--- config.mk ---
export PLATFORM = ihp-sg13g2
export DESIGN_NAME = tx_rst_seq
export DESIGN_NICKNAME = d
export VERILOG_FILES = /design/src/rtl/tx_seq_pkg.sv /design/src/rtl/tx_seq_vote.sv /design/src/rtl/tx_rst_seq.sv
export SDC_FILE = /design/constraint.sdc
export NUM_CORES = 1
export LEC_CHECK = 0
export BUFFER_PORTS_ARGS = -buffer_cell sg13g2_buf_2
export CAP_MARGIN = 20
export CORE_MARGIN = 20
export CORE_UTILIZATION = 43
export CTS_BUF_LIST = sg13g2_buf_16
export CTS_CLUSTER_SIZE = 5
export DETAILED_ROUTE_END_ITERATION = 8
export GPL_TIMING_DRIVEN = 1
export PLACE_DENSITY = 0.76
export SETUP_SLACK_MARGIN = 0.3
export SYNTH_ARGS = -nofsm -noshare
export SYNTH_HDL_FRONTEND = slang
export SYNTH_SLANG_ARGS = --single-unit
--- constraint.sdc ---
create_clock -name CLK -period 1.5 [get_ports CLK]
set_clock_uncertainty 0.1 [all_clocks]
set_input_delay 0.3 -clock CLK [delete_from_list [all_inputs] [get_ports CLK]]
set_output_delay 0.3 -clock CLK [all_outputs]
set_load 0.005 [all_outputs]
--- src/rtl/tx_seq_pkg.sv ---
// Shared state encodings, register bundle and default timing constants for the
// GTX TX reset sequencer.
package tx_seq_pkg;

  typedef enum logic [2:0] {
    ST_IDLE,
    ST_WAIT_LOCK,
    ST_GTX_RESET,
    ST_WAIT_RST_DONE,
    ST_WAIT_SYNC,
    ST_READY,
    ST_RETRY,
    ST_FAIL
  } seq_state_t;

  localparam int unsigned CNT_W         = 24;
  localparam int unsigned NLANES_DEF    = 4;
  localparam int unsigned LOCK_WAIT_DEF = 1024;
  localparam int unsigned RST_LEN_DEF   = 16;
  localparam int unsigned TIMEOUT_DEF   = 20000;
  localparam int unsigned MAX_RETRY_DEF = 3;

  // Every flop of the sequencer, so the TMR build can triplicate and vote it as one word.
  typedef struct packed {
    seq_state_t       state;
    logic [CNT_W-1:0] cnt;
    logic [3:0]       retry;
    logic             gtx_rst;
    logic             sync_rst;
    logic             ready;
    logic             fail;
  } seq_regs_t;

  localparam seq_regs_t SEQ_RESET = '{
    state:    ST_IDLE,
    cnt:      '0,
    retry:    '0,
    gtx_rst:  1'b1,
    sync_rst: 1'b1,
    ready:    1'b0,
    fail:     1'b0
  };

endpackage

--- src/rtl/tx_seq_vote.sv ---
// Bitwise 3-input majority voter used by the TMR build of tx_rst_seq.
module tx_seq_vote #(
  parameter int unsigned W = 1
) (
  input  logic [W-1:0] a,
  input  logic [W-1:0] b,
  input  logic [W-1:0] c,
  output logic [W-1:0] y
);

  assign y = (a & b) | (a & c) | (b & c);

endmodule

--- src/rtl/tx_rst_seq.sv ---
// GTX TX reset/phase-align sequencer with bounded retries.
// Define TX_RST_SEQ_TMR_EN to triplicate all registers behind majority voters.
module tx_rst_seq
  import tx_seq_pkg::*;
#(
  parameter int unsigned NLANES    = NLANES_DEF,
  parameter int unsigned LOCK_WAIT = LOCK_WAIT_DEF,
  parameter int unsigned RST_LEN   = RST_LEN_DEF,
  parameter int unsigned TIMEOUT   = TIMEOUT_DEF,
  parameter int unsigned MAX_RETRY = MAX_RETRY_DEF
) (
  input  logic              CLK,
  input  logic              RST,
  input  logic              PLLLKDET,
  input  logic [NLANES-1:0] TXRESETDONE,
  input  logic [NLANES-1:0] SYNC_DONE,
  output logic              GTXTXRESET,
  output logic              SYNC_RST,
  output logic              TX_READY,
  output logic              TX_FAIL,
  output logic [3:0]        RETRY_CNT
);

  localparam logic [CNT_W-1:0] LOCK_LAST = CNT_W'(LOCK_WAIT - 1);
  localparam logic [CNT_W-1:0] RST_LAST  = CNT_W'(RST_LEN - 1);
  localparam logic [CNT_W-1:0] TO_LAST   = CNT_W'(TIMEOUT - 1);

  seq_regs_t  cur;
  seq_regs_t  nxt;
  seq_state_t st_n;
  logic [CNT_W-1:0] cnt_n;
  logic [3:0]       retry_n;

  always_comb begin
    st_n    = cur.state;
    cnt_n   = cur.cnt + CNT_W'(1);
    retry_n = cur.retry;
    // Each branch tests lock loss first, then completion, then timeout.
    case (cur.state)
      ST_IDLE:      st_n = ST_WAIT_LOCK;
      ST_WAIT_LOCK: begin
        if (!PLLLKDET)              cnt_n = '0;
        else if (cur.cnt == LOCK_LAST) st_n = ST_GTX_RESET;
      end
      ST_GTX_RESET: begin
        if (!PLLLKDET)                st_n = ST_WAIT_LOCK;
        else if (cur.cnt == RST_LAST) st_n = ST_WAIT_RST_DONE;
      end
      ST_WAIT_RST_DONE: begin
        if (!PLLLKDET)               st_n = ST_WAIT_LOCK;
        else if (&TXRESETDONE)       st_n = ST_WAIT_SYNC;
        else if (cur.cnt == TO_LAST) st_n = ST_RETRY;
      end
      ST_WAIT_SYNC: begin
        if (!PLLLKDET)               st_n = ST_WAIT_LOCK;
        else if (&SYNC_DONE)         st_n = ST_READY;
        else if (cur.cnt == TO_LAST) st_n = ST_RETRY;
      end
      ST_READY: begin
        cnt_n = '0;
        if (!PLLLKDET) st_n = ST_WAIT_LOCK;
      end
      ST_RETRY: begin
        retry_n = (cur.retry == 4'hF) ? 4'hF : cur.retry + 4'd1;
        st_n    = (32'(retry_n) >= MAX_RETRY) ? ST_FAIL : ST_GTX_RESET;
      end
      ST_FAIL:  cnt_n = '0;
      default:  st_n = ST_IDLE;
    endcase
    if (st_n != cur.state) cnt_n = '0;

    nxt.state    = st_n;
    nxt.cnt      = cnt_n;
    nxt.retry    = retry_n;
    nxt.gtx_rst  = (st_n == ST_IDLE) || (st_n == ST_WAIT_LOCK) ||
                   (st_n == ST_GTX_RESET) || (st_n == ST_FAIL);
    nxt.sync_rst = (st_n != ST_WAIT_SYNC) && (st_n != ST_READY);
    nxt.ready    = (st_n == ST_READY);
    nxt.fail     = (st_n == ST_FAIL);
  end

`ifdef TX_RST_SEQ_TMR_EN
  seq_regs_t r0, r1, r2;

  // All copies reload from the voted value, so one upset copy heals on the next edge.
  always_ff @(posedge CLK) begin
    if (RST) begin
      r0 <= SEQ_RESET;
      r1 <= SEQ_RESET;
      r2 <= SEQ_RESET;
    end else begin
      r0 <= nxt;
      r1 <= nxt;
      r2 <= nxt;
    end
  end

  tx_seq_vote #(.W($bits(seq_regs_t))) u_vote (
    .a(r0),
    .b(r1),
    .c(r2),
    .y(cur)
  );
`else
  seq_regs_t r0;

  always_ff @(posedge CLK) begin
    if (RST) r0 <= SEQ_RESET;
    else     r0 <= nxt;
  end

  assign cur = r0;
`endif

  assign GTXTXRESET = cur.gtx_rst;
  assign SYNC_RST   = cur.sync_rst;
  assign TX_READY   = cur.ready;
  assign TX_FAIL    = cur.fail;
  assign RETRY_CNT  = cur.retry;

endmodule

; Word level (Yosys, flattened, before mapping)
; Index checks and enable logic that the tools add are counted.
[word_totals]
out_inout_bits = 8
elab_cells = 53
regBits = 35
[classes]
n_reduce_logical = 10
order_cmp = 1
addsub = 2
mux = 15
n_eq_ne = 18
[ops]
columns = op, count
row1 = case mux 24 bit (2 select lines), 1
row2 = 2-to-1 mux 3 bit, 11
row3 = "adder 24 x 1 -> 24 bit, second input constant", 1
row4 = "== test 24 x 10 -> 1 bit, second input constant", 1
row5 = "== test 24 x 15 -> 1 bit, second input constant", 1
row6 = "== test 24 x 4 -> 1 bit, second input constant", 1
row7 = 2-to-1 mux 24 bit, 1
row8 = case mux 3 bit (7 select lines), 1
row9 = "== test 3 bit, second input constant", 6
row10 = "== test 3 x 2 -> 1 bit, second input constant", 3
row11 = AND reduction 4 bit, 2
row12 = "== test 3 x 1 -> 1 bit, second input constant", 2
row13 = zero test 3 bit, 2
row14 = "inequality test 3 bit, second input constant", 2
row15 = "adder 4 x 1 -> 4 bit, second input constant", 1
row16 = "== test 4 bit, second input constant", 1
row17 = ">= comparator 4 x 2 -> 1 bit, second input constant", 1
row18 = 2-to-1 mux 4 bit, 1
row19 = OR reduction 2 bit, 2
row20 = logical OR 1 bit, 3
row21 = inequality test 3 bit, 1
row22 = logical AND 1 bit, 1

; Logic depth before layout (Yosys ltp)
; Gate-level depths: netlist (run 1).
[logic_depth]
word_depth = 9
depth_mapped = 9

; Worst setup path before layout (run 1)
; OpenSTA, ideal clock, no wires.
[synth_path]
path_type = reg-to-reg
start = reg r0, in the netlist cur[8]
end = reg r0, in the netlist cur[23]
setup_ns = 0.139
stages_incl_launch_ff = 10
synth_period_minus_slack_ns = 1.544
t_arrival_ns = 1.305
slack_ns = -0.044
n_path_buf = 3
path_cell_list = dfrbpq_1 -> and4_1 -> buf_8 -> nand2_2 -> or4_1 -> a221oi_1 -> a22oi_1 -> buf_4 -> buf_16 -> nor4_2
[synth_between]
elab_chain_cells = 7
[synth_lines]
columns = item, line
row1 = start: declaration, tx_rst_seq.sv:105  ; seq_regs_t r0;
row2 = start signal: assignment, tx_rst_seq.sv:109  ; else r0 <= nxt;
row3 = == test 24 x 15 -> 1 bit, "tx_rst_seq.sv:52, tx_rst_seq.sv:57"
row4 = 2-to-1 mux 3 bit, "tx_rst_seq.sv:52, tx_rst_seq.sv:57"
row5 = 2-to-1 mux 3 bit (on tied branches), "tx_rst_seq.sv:56, tx_rst_seq.sv:51"
row6 = 2-to-1 mux 3 bit (on tied branches), "tx_rst_seq.sv:55, tx_rst_seq.sv:50"
row7 = case mux 3 bit (7 select lines), tx_rst_seq.sv:39  ; case (cur.state)
row8 = inequality test 3 bit, tx_rst_seq.sv:70  ; if (st_n != cur.state) cnt_n = '0;
row9 = OR reduction 2 bit (no source line), --
; Several ways; a longest one is shown, not always the timed one.
; A chain may end at the register's enable or synchronous reset.

; Worst setup path in the final report (run 1)
[layout_path]
start = reg r0, in the netlist cur[23]
end = reg r0, in the netlist cur[10]
[layout_between]
elab_chain_cells = 7
[layout_lines]
columns = item, line
row1 = == test 24 x 15 -> 1 bit, "tx_rst_seq.sv:52, tx_rst_seq.sv:57"
row2 = 2-to-1 mux 3 bit, "tx_rst_seq.sv:52, tx_rst_seq.sv:57"
row3 = 2-to-1 mux 3 bit (on tied branches), "tx_rst_seq.sv:56, tx_rst_seq.sv:51"
row4 = 2-to-1 mux 3 bit (on tied branches), "tx_rst_seq.sv:55, tx_rst_seq.sv:50"
row5 = case mux 3 bit (7 select lines) *, tx_rst_seq.sv:39
row6 = inequality test 3 bit *, tx_rst_seq.sv:70
row7 = OR reduction 2 bit (no source line) *, --
; Mark *: on every way between the ends. The rest lies on a longest branch, timed or not.

==> run metrics, run 1 <==
synth cell count leaders=35 x dfrbpq_1, 23 x nor4_2, 16 x nand2_1, 16 x nand3_1, 14 x xor2_1; register-to-register setup slack=-0.1 ns; number of CTS-inserted buffers=9; top_reg_cell synth=dfrbpq_1; area growth from synthesis to layout=41.07%; final period utilization=1.065; largest cells by area after synthesis=dfrbpq_1 43%, nor4_2 13%, xor2_1 5.1%; Worst Hold Path Cells=2; Clock power frac=0.462; # rows=24; Tot GR Track Use=0.06110; die area=approximately 0.019 sq mm; logic gate share of total power=0.058; crit-path leading delay family=simple AND/OR/NAND/NOR gates; final hold violation count=0; outcome=finished, violations left; via-per-instance ratio=about 5.5; WP buf/inv=2; CP max stage delay=0.23 ns; P_leak=0.2312 uW; die height=about 140 um; Crit path required time=~1.4 ns; top-count cell post-synth=dfrbpq_1; switching share of power=0.1589; Achievable Freq=between 0.6 and 0.7 GHz; largest net degree at the start of global routing=9; setup TNS=-2.032 ns; worst r2r path cells=8; critical path launch point type=flip-flop; R2R Path Start=cur[23]; post-synthesis sequential area ratio=0.4303; post-synth top area share=0.4303; Tap Count=0; Yosys warning count=1; clock buffer depth=2; Hold Path Sink=cur[14]; clock root buffer=buf_16; Avg Cell Area, Syn=approximately 18 sq um; gr ovfl total=0; CP Cell Sequence=nor4_2 -> nand2_1 -> or4_1 -> a221oi_1 -> a22oi_1 -> buf_8 -> buf_16 -> nor4_2; number of fill cells=430; unrepaired setup endpoints after global routing=true; max-cap violations=0; Reg clk slew, reported paths=around 0.02 ns; fraction of layout cells with a size suffix above 1=0.2493; Nets=around 380; CP Class=flip-flop to flip-flop; CP Max Fanout=7; global placer's final weighted congestion=approximately 0.45; ant diodes=0; crit path time final=about 1.6 ns; fin util=0.6454; DPL Wire Length=between 5000 and 6000 um; Post-Place Cell Area=around 0.0048 sq mm; area leader, netlist=dfrbpq_1; worst slew pin tran=0.1911 ns; slowest stage cell on the critical path=or4_1; max-fanout violation count=0; vias in the first global route=about 2100; die width=136.3 um; Slew Viols, Final=0; final WL=roughly 7900 um; pwr dens=between 400 and 500 mW/mm^2; I/O Pins=19; via count=a little over 2000; setup ws final=-0.09710 ns; ANT nets after route=0; initial DRC count=93; Syn Std Cell Area=between 0.003 and 0.004 sq mm; hold_sp=RST; post-route cell area=about 0.0056 sq mm; Hold Crit Class=primary input to flip-flop; slew margin rel.=0.9238; H-tree level count=3; Yosys cell types=33; sequential share of power=0.480; CTS Hold Bufs=0; CP Capture Type=flip-flop; clock sink count=35; Port Buf Inserts=18; Initial Utilization=0.4575; Yosys reg bits=35; Power Internal=about 2200 uW; # DRC=0; most frequent cell on the critical path=nor4_2; Net Sw Power=between 400 and 500 uW; peak supply drop=between 0.004 and 0.005 V; CTS tree=built; DR WL/cell=approximately 21 um; Tot Pwr=approximately 2600 uW; router iterations before antenna repair=4; FF-to-FF End=cur[10]; initial antenna violation count=0; Mapped Cells=226; first-pass GRT wire length=between 10000 and 15000 um; failing checks=negative setup slack; Final setup viols=29; WP data arrival=between 1.5 and 2 ns; core area=slightly below 0.009 sq mm; Skew-Pair Late Insertion Delay=0.16 ns
==> state kept, by name, summed over array words and instances, names as in the netlist <==
register    count
cur            27
RETRY_CNT       4
GTXTXRESET      1
SYNC_RST        1
TX_FAIL         1
TX_READY        1
==> routing by layer <==
layer	global-route usage	wire, um	vias to the layer above
Metal5	0	0	-
Metal3	0.08612	2914	67
Metal1	-	-	1093
Metal2	0.1672	4585	881
Metal4	0.001288	412	0
==> power groups by stage <==
stage               clock network, uW  logic, uW  registers, uW
floorplan                           0       86.8           1280
global placement                    0        123           1280
detailed placement                  0        125           1280
CTS                              1230        143           1270
global route                     1280        164           1270
finish                           1220        154           1270
==> cell families after synthesis <==
family / after synthesis / synth area share
buffers and inverters: 24 / 0.06466
AOI/OAI and AO/OA: 19 / 0.04870
and+or+nand+nor: 122 / 0.3616
muxes: 2 / 0.009108
other: 1 / 0.001822
DFF: 35 / 0.4303
xor gates and xnor gates: 23 / 0.08379
==> per-stage QoR <==
step                cells  hold slack (ns)  worst slack, ns
floorplan             260           0.1697          0.02809
global placement      334           0.2407         -0.02751
detailed placement    334           0.2486         -0.09937
CTS                   363           0.2410         -0.06270
global route          369           0.2446          -0.1897
finish                369           0.2496         -0.09710
==> worst max path at each step <==
stage,slack [ns],cells past startpoint,start,endpoint
2_1_floorplan,0.03,9,cur[8],cur[8]
3_3_place_gp,-0.03,9,SYNC_DONE[1],cur[26]
3_5_place_dp,-0.1,8,cur[11],cur[28]
4_1_cts,-0.06,8,cur[16],cur[23]
5_1_grt,-0.19,9,cur[21],TX_FAIL
6_report,-0.1,8,cur[23],cur[10]
==> cells in the final DEF (no fill, tap or decap), types with 4 or more instances in the layout <==
cell       n
a21oi_1    5
buf_8      7
dfrbpq_1  31
buf_16    11
nor2_1    10
nor4_2    30
nand2_1   15
dfrbpq_2   4
xor2_1    14
nand2b_1   5
nor3_1     6
nand3_1   16
inv_1     15
nand4_1   12
buf_1     70
buf_2     27
xnor2_1    9
o21ai_1    6
tiehi     35
and2_1     9
==> layout make-up <==
type,instances,area [sq um],share of cell area
Inverter,9,50.80,0.009038
Timing Repair Buffer,108,1038,0.1846
Clock buffer,9,408.2,0.07263
Clock inverter,7,38.10,0.006779
Sequential cell,35,1722,0.3063
Multi-Input combinational cell,166,2110,0.3754
Tie cell,35,254.0,0.04519
==> repair_timing <==
action | CTS | global route
hold endpoints to repair | 0 | 0
pin swaps | 21 | 16
setup endpoints to repair | 31 | 34
setup buffers | 13 | 6
gates resized for setup | 20 | 9
Note: power is estimated with default switching activity, not from simulation.
==> inputs of run 2 (changes only) <==
CORE_UTILIZATION = 42   (was 43)
PLACE_DENSITY = 0.75   (was 0.76)
==> run metrics, run 2 (synthesis gave the netlist of run 1 again) <==
CP Cell Sequence=nor4_2 -> nand2_2 -> buf_1 -> buf_1 -> buf_1 -> buf_2 -> nor4_2 -> a21oi_2 -> a22oi_1 -> mux2_1; number of CTS-inserted buffers=9 (unchanged); max reg flops=27 (unchanged); Tot Pwr=2650 uW (+0.28%); Skew-Pair Late Insertion Delay=0.16 ns (about the same); Reg clk slew, reported paths=0.02 ns (about the same); failing checks=negative setup slack; unrepaired setup endpoints after global routing=true; setup ws final=-0.08965 ns (+0.007452 ns); clock sink count=35 (unchanged); CP Class=flip-flop to flip-flop; global placer's final weighted congestion=0.4893 (+8.0%); crit-path leading delay family=simple AND/OR/NAND/NOR gates; Port Buf Inserts=18 (unchanged); largest net degree at the start of global routing=9 (unchanged); Achievable Freq=0.6291 GHz (+0.47%); initial antenna violation count=0 (unchanged); most frequent cell on the critical path=buf_1; setup TNS=-1.197 ns (+0.8344 ns); initial DRC count=127 (+37%); peak supply drop=0.007695 V (+85%); DPL Wire Length=5449 um (-2.3%); crit path time final=1.590 ns (-0.007452 ns); # rows=25 (+4.2%); area growth from synthesis to layout=42.44%; CP Capture Type=flip-flop; Nets=378 (+0.80%); die area=0.01888 sq mm (+1.7%); Hold Crit Class=flip-flop to flip-flop; outcome=finished, violations left; clock root buffer=buf_16; final WL=7468 um (-5.6%); router iterations before antenna repair=4 (unchanged); fraction of layout cells with a size suffix above 1=0.2703 (+0.02095); CP max stage delay=0.21 ns (-0.02 ns); critical path launch point type=flip-flop; Tap Count=0 (unchanged); max-fanout violation count=0 (unchanged); CTS Hold Bufs=0 (unchanged); Tot GR Track Use=0.05541 (-0.005695); slowest stage cell on the critical path=nor4_2; CP Max Fanout=2 (-5); clock buffer depth=2 (unchanged); max-cap violations=0 (unchanged); Crit path required time=1.44 ns (+0.03 ns); ANT nets after route=0 (unchanged); WP buf/inv=4 (+2); core area=0.009163 sq mm (+5.2%); commonest non-fill, non-tap cell in the layout=buf_1; vias in the first global route=2043 (-3.3%); P_leak=0.2523 uW (+9.1%); die height=137.4 um (+0.84%); number of fill cells=487 (+13%); commonest non-fill, non-tap cells in the layout=67 x buf_1, 35 x tiehi, 32 x buf_2; H-tree level count=3 (unchanged); CTS tree=built; final period utilization=1.060 (-0.004968); final hold violation count=0 (unchanged); via-per-instance ratio=5.424 (-1.9%); die width=137.4 um (+0.84%); Final setup viols=29 (unchanged); Slew Viols, Final=0 (unchanged); first-pass GRT wire length=11990 um (-6.0%); slew margin rel.=0.9093 (-0.01448); gr ovfl total=0 (unchanged); ant diodes=0 (unchanged); DR WL/cell=20.18 um (-5.9%); WP data arrival=1.53 ns (+0.02 ns); worst slew pin tran=0.2274 ns (+0.03630 ns); I/O Pins=19 (unchanged); Initial Utilization=0.4349 (-0.02265); pwr dens=467.0 mW/mm^2 (-0.68%); # DRC=0 (unchanged); via count=2007 (-1.7%)
==> run 2: cell types whose count changed in the layout (fill, tap and decap cells not counted), moves of 2 or more <==
cell	previous run	this run
buf_8	7	9
buf_1	70	67
buf_2	27	32
inv_1	15	13
==> run 2: repair_timing <==
action	in CTS	in global routing
pin swaps	26	9
setup endpoints to repair	31	33
gates resized for setup	27	15
setup buffers	20	1
cloned	0	0
==> run 2: worst paths after layout <==
kind           startpoint  cells after the start           end  slack (ns)
max               cur[31]                     10    GTXTXRESET       -0.09
min          RETRY_CNT[0]                      2  RETRY_CNT[0]        0.27
max reg2reg       cur[31]                     10    GTXTXRESET       -0.09
min reg2reg  RETRY_CNT[0]                      2  RETRY_CNT[0]        0.27
==> run 2: worst min-delay path, delay by kind of cell (launching register included) <==
family	cells	cell delay, ns
flops	1	0.19
simple gates	1	0.03
compound gates	1	0.10
==> run 2: through the flow <==
step	hold WS, ns	instance area, sq um	instances	utilization	setup WS [ns]
2_1_floorplan	0.1697	4260	260	-	0.02809
3_3_place_gp	0.2400	4821	335	0.5261	-0.02666
3_5_place_dp	0.2603	4821	335	0.5261	-0.1124
4_1_cts	0.2695	5543	369	0.6050	-0.03928
5_1_grt	0.2950	5675	370	0.6194	-0.2112
6_report	0.2661	5675	370	0.6194	-0.08965
==> run 2: area by class of cell <==
| cell class | count | area, sq um | area share |
|---|---|---|---|
| clock buffer | 9 | 408.2 | 0.07193 |
| clock inverter | 5 | 27.22 | 0.004795 |
| inverter | 9 | 50.80 | 0.008951 |
| multi-input combinational | 166 | 2117 | 0.3731 |
| sequential | 35 | 1724 | 0.3037 |
| tie | 35 | 254.0 | 0.04476 |
| timing repair buffer | 111 | 1094 | 0.1928 |
==> run 2: where the power goes <==
group          total, uW  internal [uW]  switching [uW]
clock network       1210            879             333
logic                170           88.1            81.8
registers           1270           1270            2.08
==> run 2: per-layer routing <==
layer / up-vias / wire length (um) / GRT usage
Metal4: 0 / 236 / 0.0007357
Metal2: 859 / 4383 / 0.1533
Metal1: 1101 / - / -
Metal5: - / 0 / 0
Metal3: 47 / 2848 / 0.07746
==> inputs of run 3 (changes only) <==
ABC_AREA = 1   (was default)
==> run metrics, run 3 <==
CP max stage delay=0.18 ns (-0.03 ns); area growth from synthesis to layout=53.07%; Tot GR Track Use=0.05723 (+0.001820); area leader, netlist=dfrbpq_1; Yosys cell types=27 (-18%); Final setup viols=27 (-6.9%); core area=0.007804 sq mm (-15%); commonest non-fill, non-tap cells in the layout=80 x buf_1, 42 x inv_1, 35 x tiehi, 35 x nor2_1, 31 x dfrbpq_1; global placer's final weighted congestion=0.5155 (+5.4%); Yosys reg bits=35 (unchanged); WP buf/inv=2 (-2); outcome=finished, violations left; top_reg_cell synth=dfrbpq_1; R2R Path Start=cur[9]; CP Capture Type=flip-flop; unrepaired setup endpoints after global routing=true; clock root buffer=buf_16; Skew-Pair Late Insertion Delay=0.16 ns (about the same); CP Cell Sequence=nand2_2 -> nor3_2 -> nand4_1 -> buf_4 -> nor2_2 -> nand4_1 -> nand2_1 -> nand3_1 -> nand2_1 -> nand2_2 -> nor3_2 -> buf_4 -> nand2b_1 -> nor2b_2; synth cell count leaders=45 x nor2_1, 40 x inv_1, 35 x dfrbpq_1; gr ovfl total=0 (unchanged); CP Max Fanout=5 (+3); setup ws final=-0.2504 ns (-0.1607 ns); critical path launch point type=flip-flop; Avg Cell Area, Syn=14.00 sq um (-21%); Syn Std Cell Area=0.003429 sq mm (-14%); via-per-instance ratio=5.035 (-7.2%); peak supply drop=0.004453 V (-42%); initial DRC count=130 (+2.4%); H-tree level count=3 (unchanged); die height=130.4 um (-5.1%); crit path time final=1.750 ns (+0.1607 ns); largest cells by area after synthesis=dfrbpq_1 50%, nor2_1 9.5%, nor3_1 6.6%; vias in the first global route=1968 (-3.7%); Hold Crit Class=primary input to flip-flop; max-cap violations=0 (unchanged); # DRC=0 (unchanged); initial antenna violation count=0 (unchanged); post-synth top area share=0.5000 (+0.06967); # rows=23 (-8.0%); Slew Viols, Final=0 (unchanged); first-pass GRT wire length=11180 um (-6.7%); pwr dens=496.3 mW/mm^2 (+6.3%); slew margin rel.=0.9301 (+0.02073); fraction of layout cells with a size suffix above 1=0.2431 (-0.02716); die area=0.01699 sq mm (-10%); final hold violation count=0 (unchanged); I/O Pins=19 (unchanged); largest net degree at the start of global routing=9 (unchanged); Port Buf Inserts=18 (unchanged); Crit path required time=1.44 ns (about the same); final period utilization=1.167 (+0.1072); final WL=6997 um (-6.3%); CTS Hold Bufs=0 (unchanged); number of fill cells=358 (-26%); DR WL/cell=17.54 um (-13%); Nets=405 (+7.1%); die width=130.4 um (-5.1%); CP Class=flip-flop to flip-flop; slowest stage cell on the critical path=dfrbpq_2; top-count cell post-synth=nor2_1; hold_ws=0.2197 ns (-0.04641 ns); Tot Pwr=2605 uW (-1.7%); failing checks=negative setup slack; Reg clk slew, reported paths=0.02 ns (about the same); WP data arrival=1.69 ns (+0.16 ns); hold_sp=RST; max-fanout violation count=0 (unchanged); Initial Utilization=0.4394 (+0.004581); clock sink count=35 (unchanged); DPL Wire Length=4800 um (-12%); CTS tree=built; via count=2009 (+0.10%); commonest non-fill, non-tap cell in the layout=buf_1; ant diodes=0 (unchanged); Mapped Cells=245 (+8.4%); clock buffer depth=2 (unchanged); post-synthesis sequential area ratio=0.5000 (+0.06967); Critical Path Source=cur[9]; Achievable Freq=0.5713 GHz (-9.2%); ANT nets after route=0 (unchanged); crit-path leading delay family=simple AND/OR/NAND/NOR gates; worst slew pin tran=0.1754 ns (-0.05199 ns); P_leak=0.2004 uW (-21%); max reg flops=27 (unchanged); Tap Count=0 (unchanged); router iterations before antenna repair=4 (unchanged); number of CTS-inserted buffers=9 (unchanged); Yosys warning count=1 (unchanged)
==> run 3: cell types whose count changed after synthesis, sizes merged, moves of 6 or more <==
| cell | previous run | this run |
|---|---|---|
| xor2 | 14 | 1 |
| nand2 | 17 | 30 |
| nor4 | 30 | 2 |
| nand4 | 12 | 6 |
| nor3 | 8 | 30 |
| nor2 | 12 | 46 |
| a21oi | 6 | 12 |
| xnor2 | 9 | 0 |
| and2 | 9 | 2 |
| nand3 | 16 | 7 |
| buf | 15 | 6 |
| inv | 9 | 41 |
==> run 3: worst reg2reg max path, delay by kind of cell, from the launching register on <==
family | cells | stage delay, ns
flip-flops | 1 | 0.18
buffers and inverters | 2 | 0.28
AND/OR/NAND/NOR | 12 | 1.08
==> run 3: timing repair <==
action	4_1_cts	5_1_grt
pin swaps	4	3
gates resized for setup	19	29
cloned	0	0
setup buffers	14	2
setup endpoints to repair	31	33
==> run 3: per-stage QoR <==
stage | instance area, sq um | worst slack [ns] | setup TNS [ns] | utilization | cells
floorplan | 3745 | -0.3069 | -5.950 | - | 279
global placement | 4443 | -0.1758 | -2.783 | 0.5694 | 367
detailed placement | 4443 | -0.2233 | -4.318 | 0.5694 | 367
CTS | 5102 | -0.1958 | -3.795 | 0.6538 | 397
global route | 5249 | -0.4067 | -9.588 | 0.6726 | 399
finish | 5249 | -0.2504 | -5.564 | 0.6726 | 399
==> run 3: metal layers <==
metal   track usage  wire length (um)  vias to the layer above
Metal2       0.1601              4026                      859
Metal5            0                35                        -
Metal3      0.07972              2579                       67
Metal4            0               356                        2
Metal1            -                 -                     1081
==> run 3: kinds of logic after synthesis <==
kind of cell              Yosys count  share of synthesized area
buffers and inverters              47                    0.08043
xor gates and xnor gates            1                   0.004233
and+or+nand+nor                   138                     0.3513
AOI/OAI and AO/OA                  23                    0.06188
DFF                                35                     0.5000
other                               1                   0.002116
==> run 3: path summary, 6_finish.rpt <==
check                 end  slack (ns)  depth (start not counted)
setup / recovery  cur[29]       -0.25                         14
hold reg to reg    cur[8]        0.24                          2
setup reg to reg  cur[29]       -0.25                         14
hold / removal    cur[32]        0.22                          2
==> run 3: layout make-up <==
class | instances | area (sq um) | area share
clock buffers | 9 | 408.2 | 0.07777
clock inverters | 7 | 38.10 | 0.007259
inverters | 41 | 248.6 | 0.04736
multi-input cells | 162 | 1629 | 0.3104
flip-flops and latches | 35 | 1722 | 0.3280
tie cells | 35 | 254.0 | 0.04839
repair buffers | 110 | 948.9 | 0.1808
==> run 3: where the power goes <==
group	switching [uW]	internal, uW
logic	60.4	48.7
registers	2.34	1270
clock network	344	884
total	407	2200
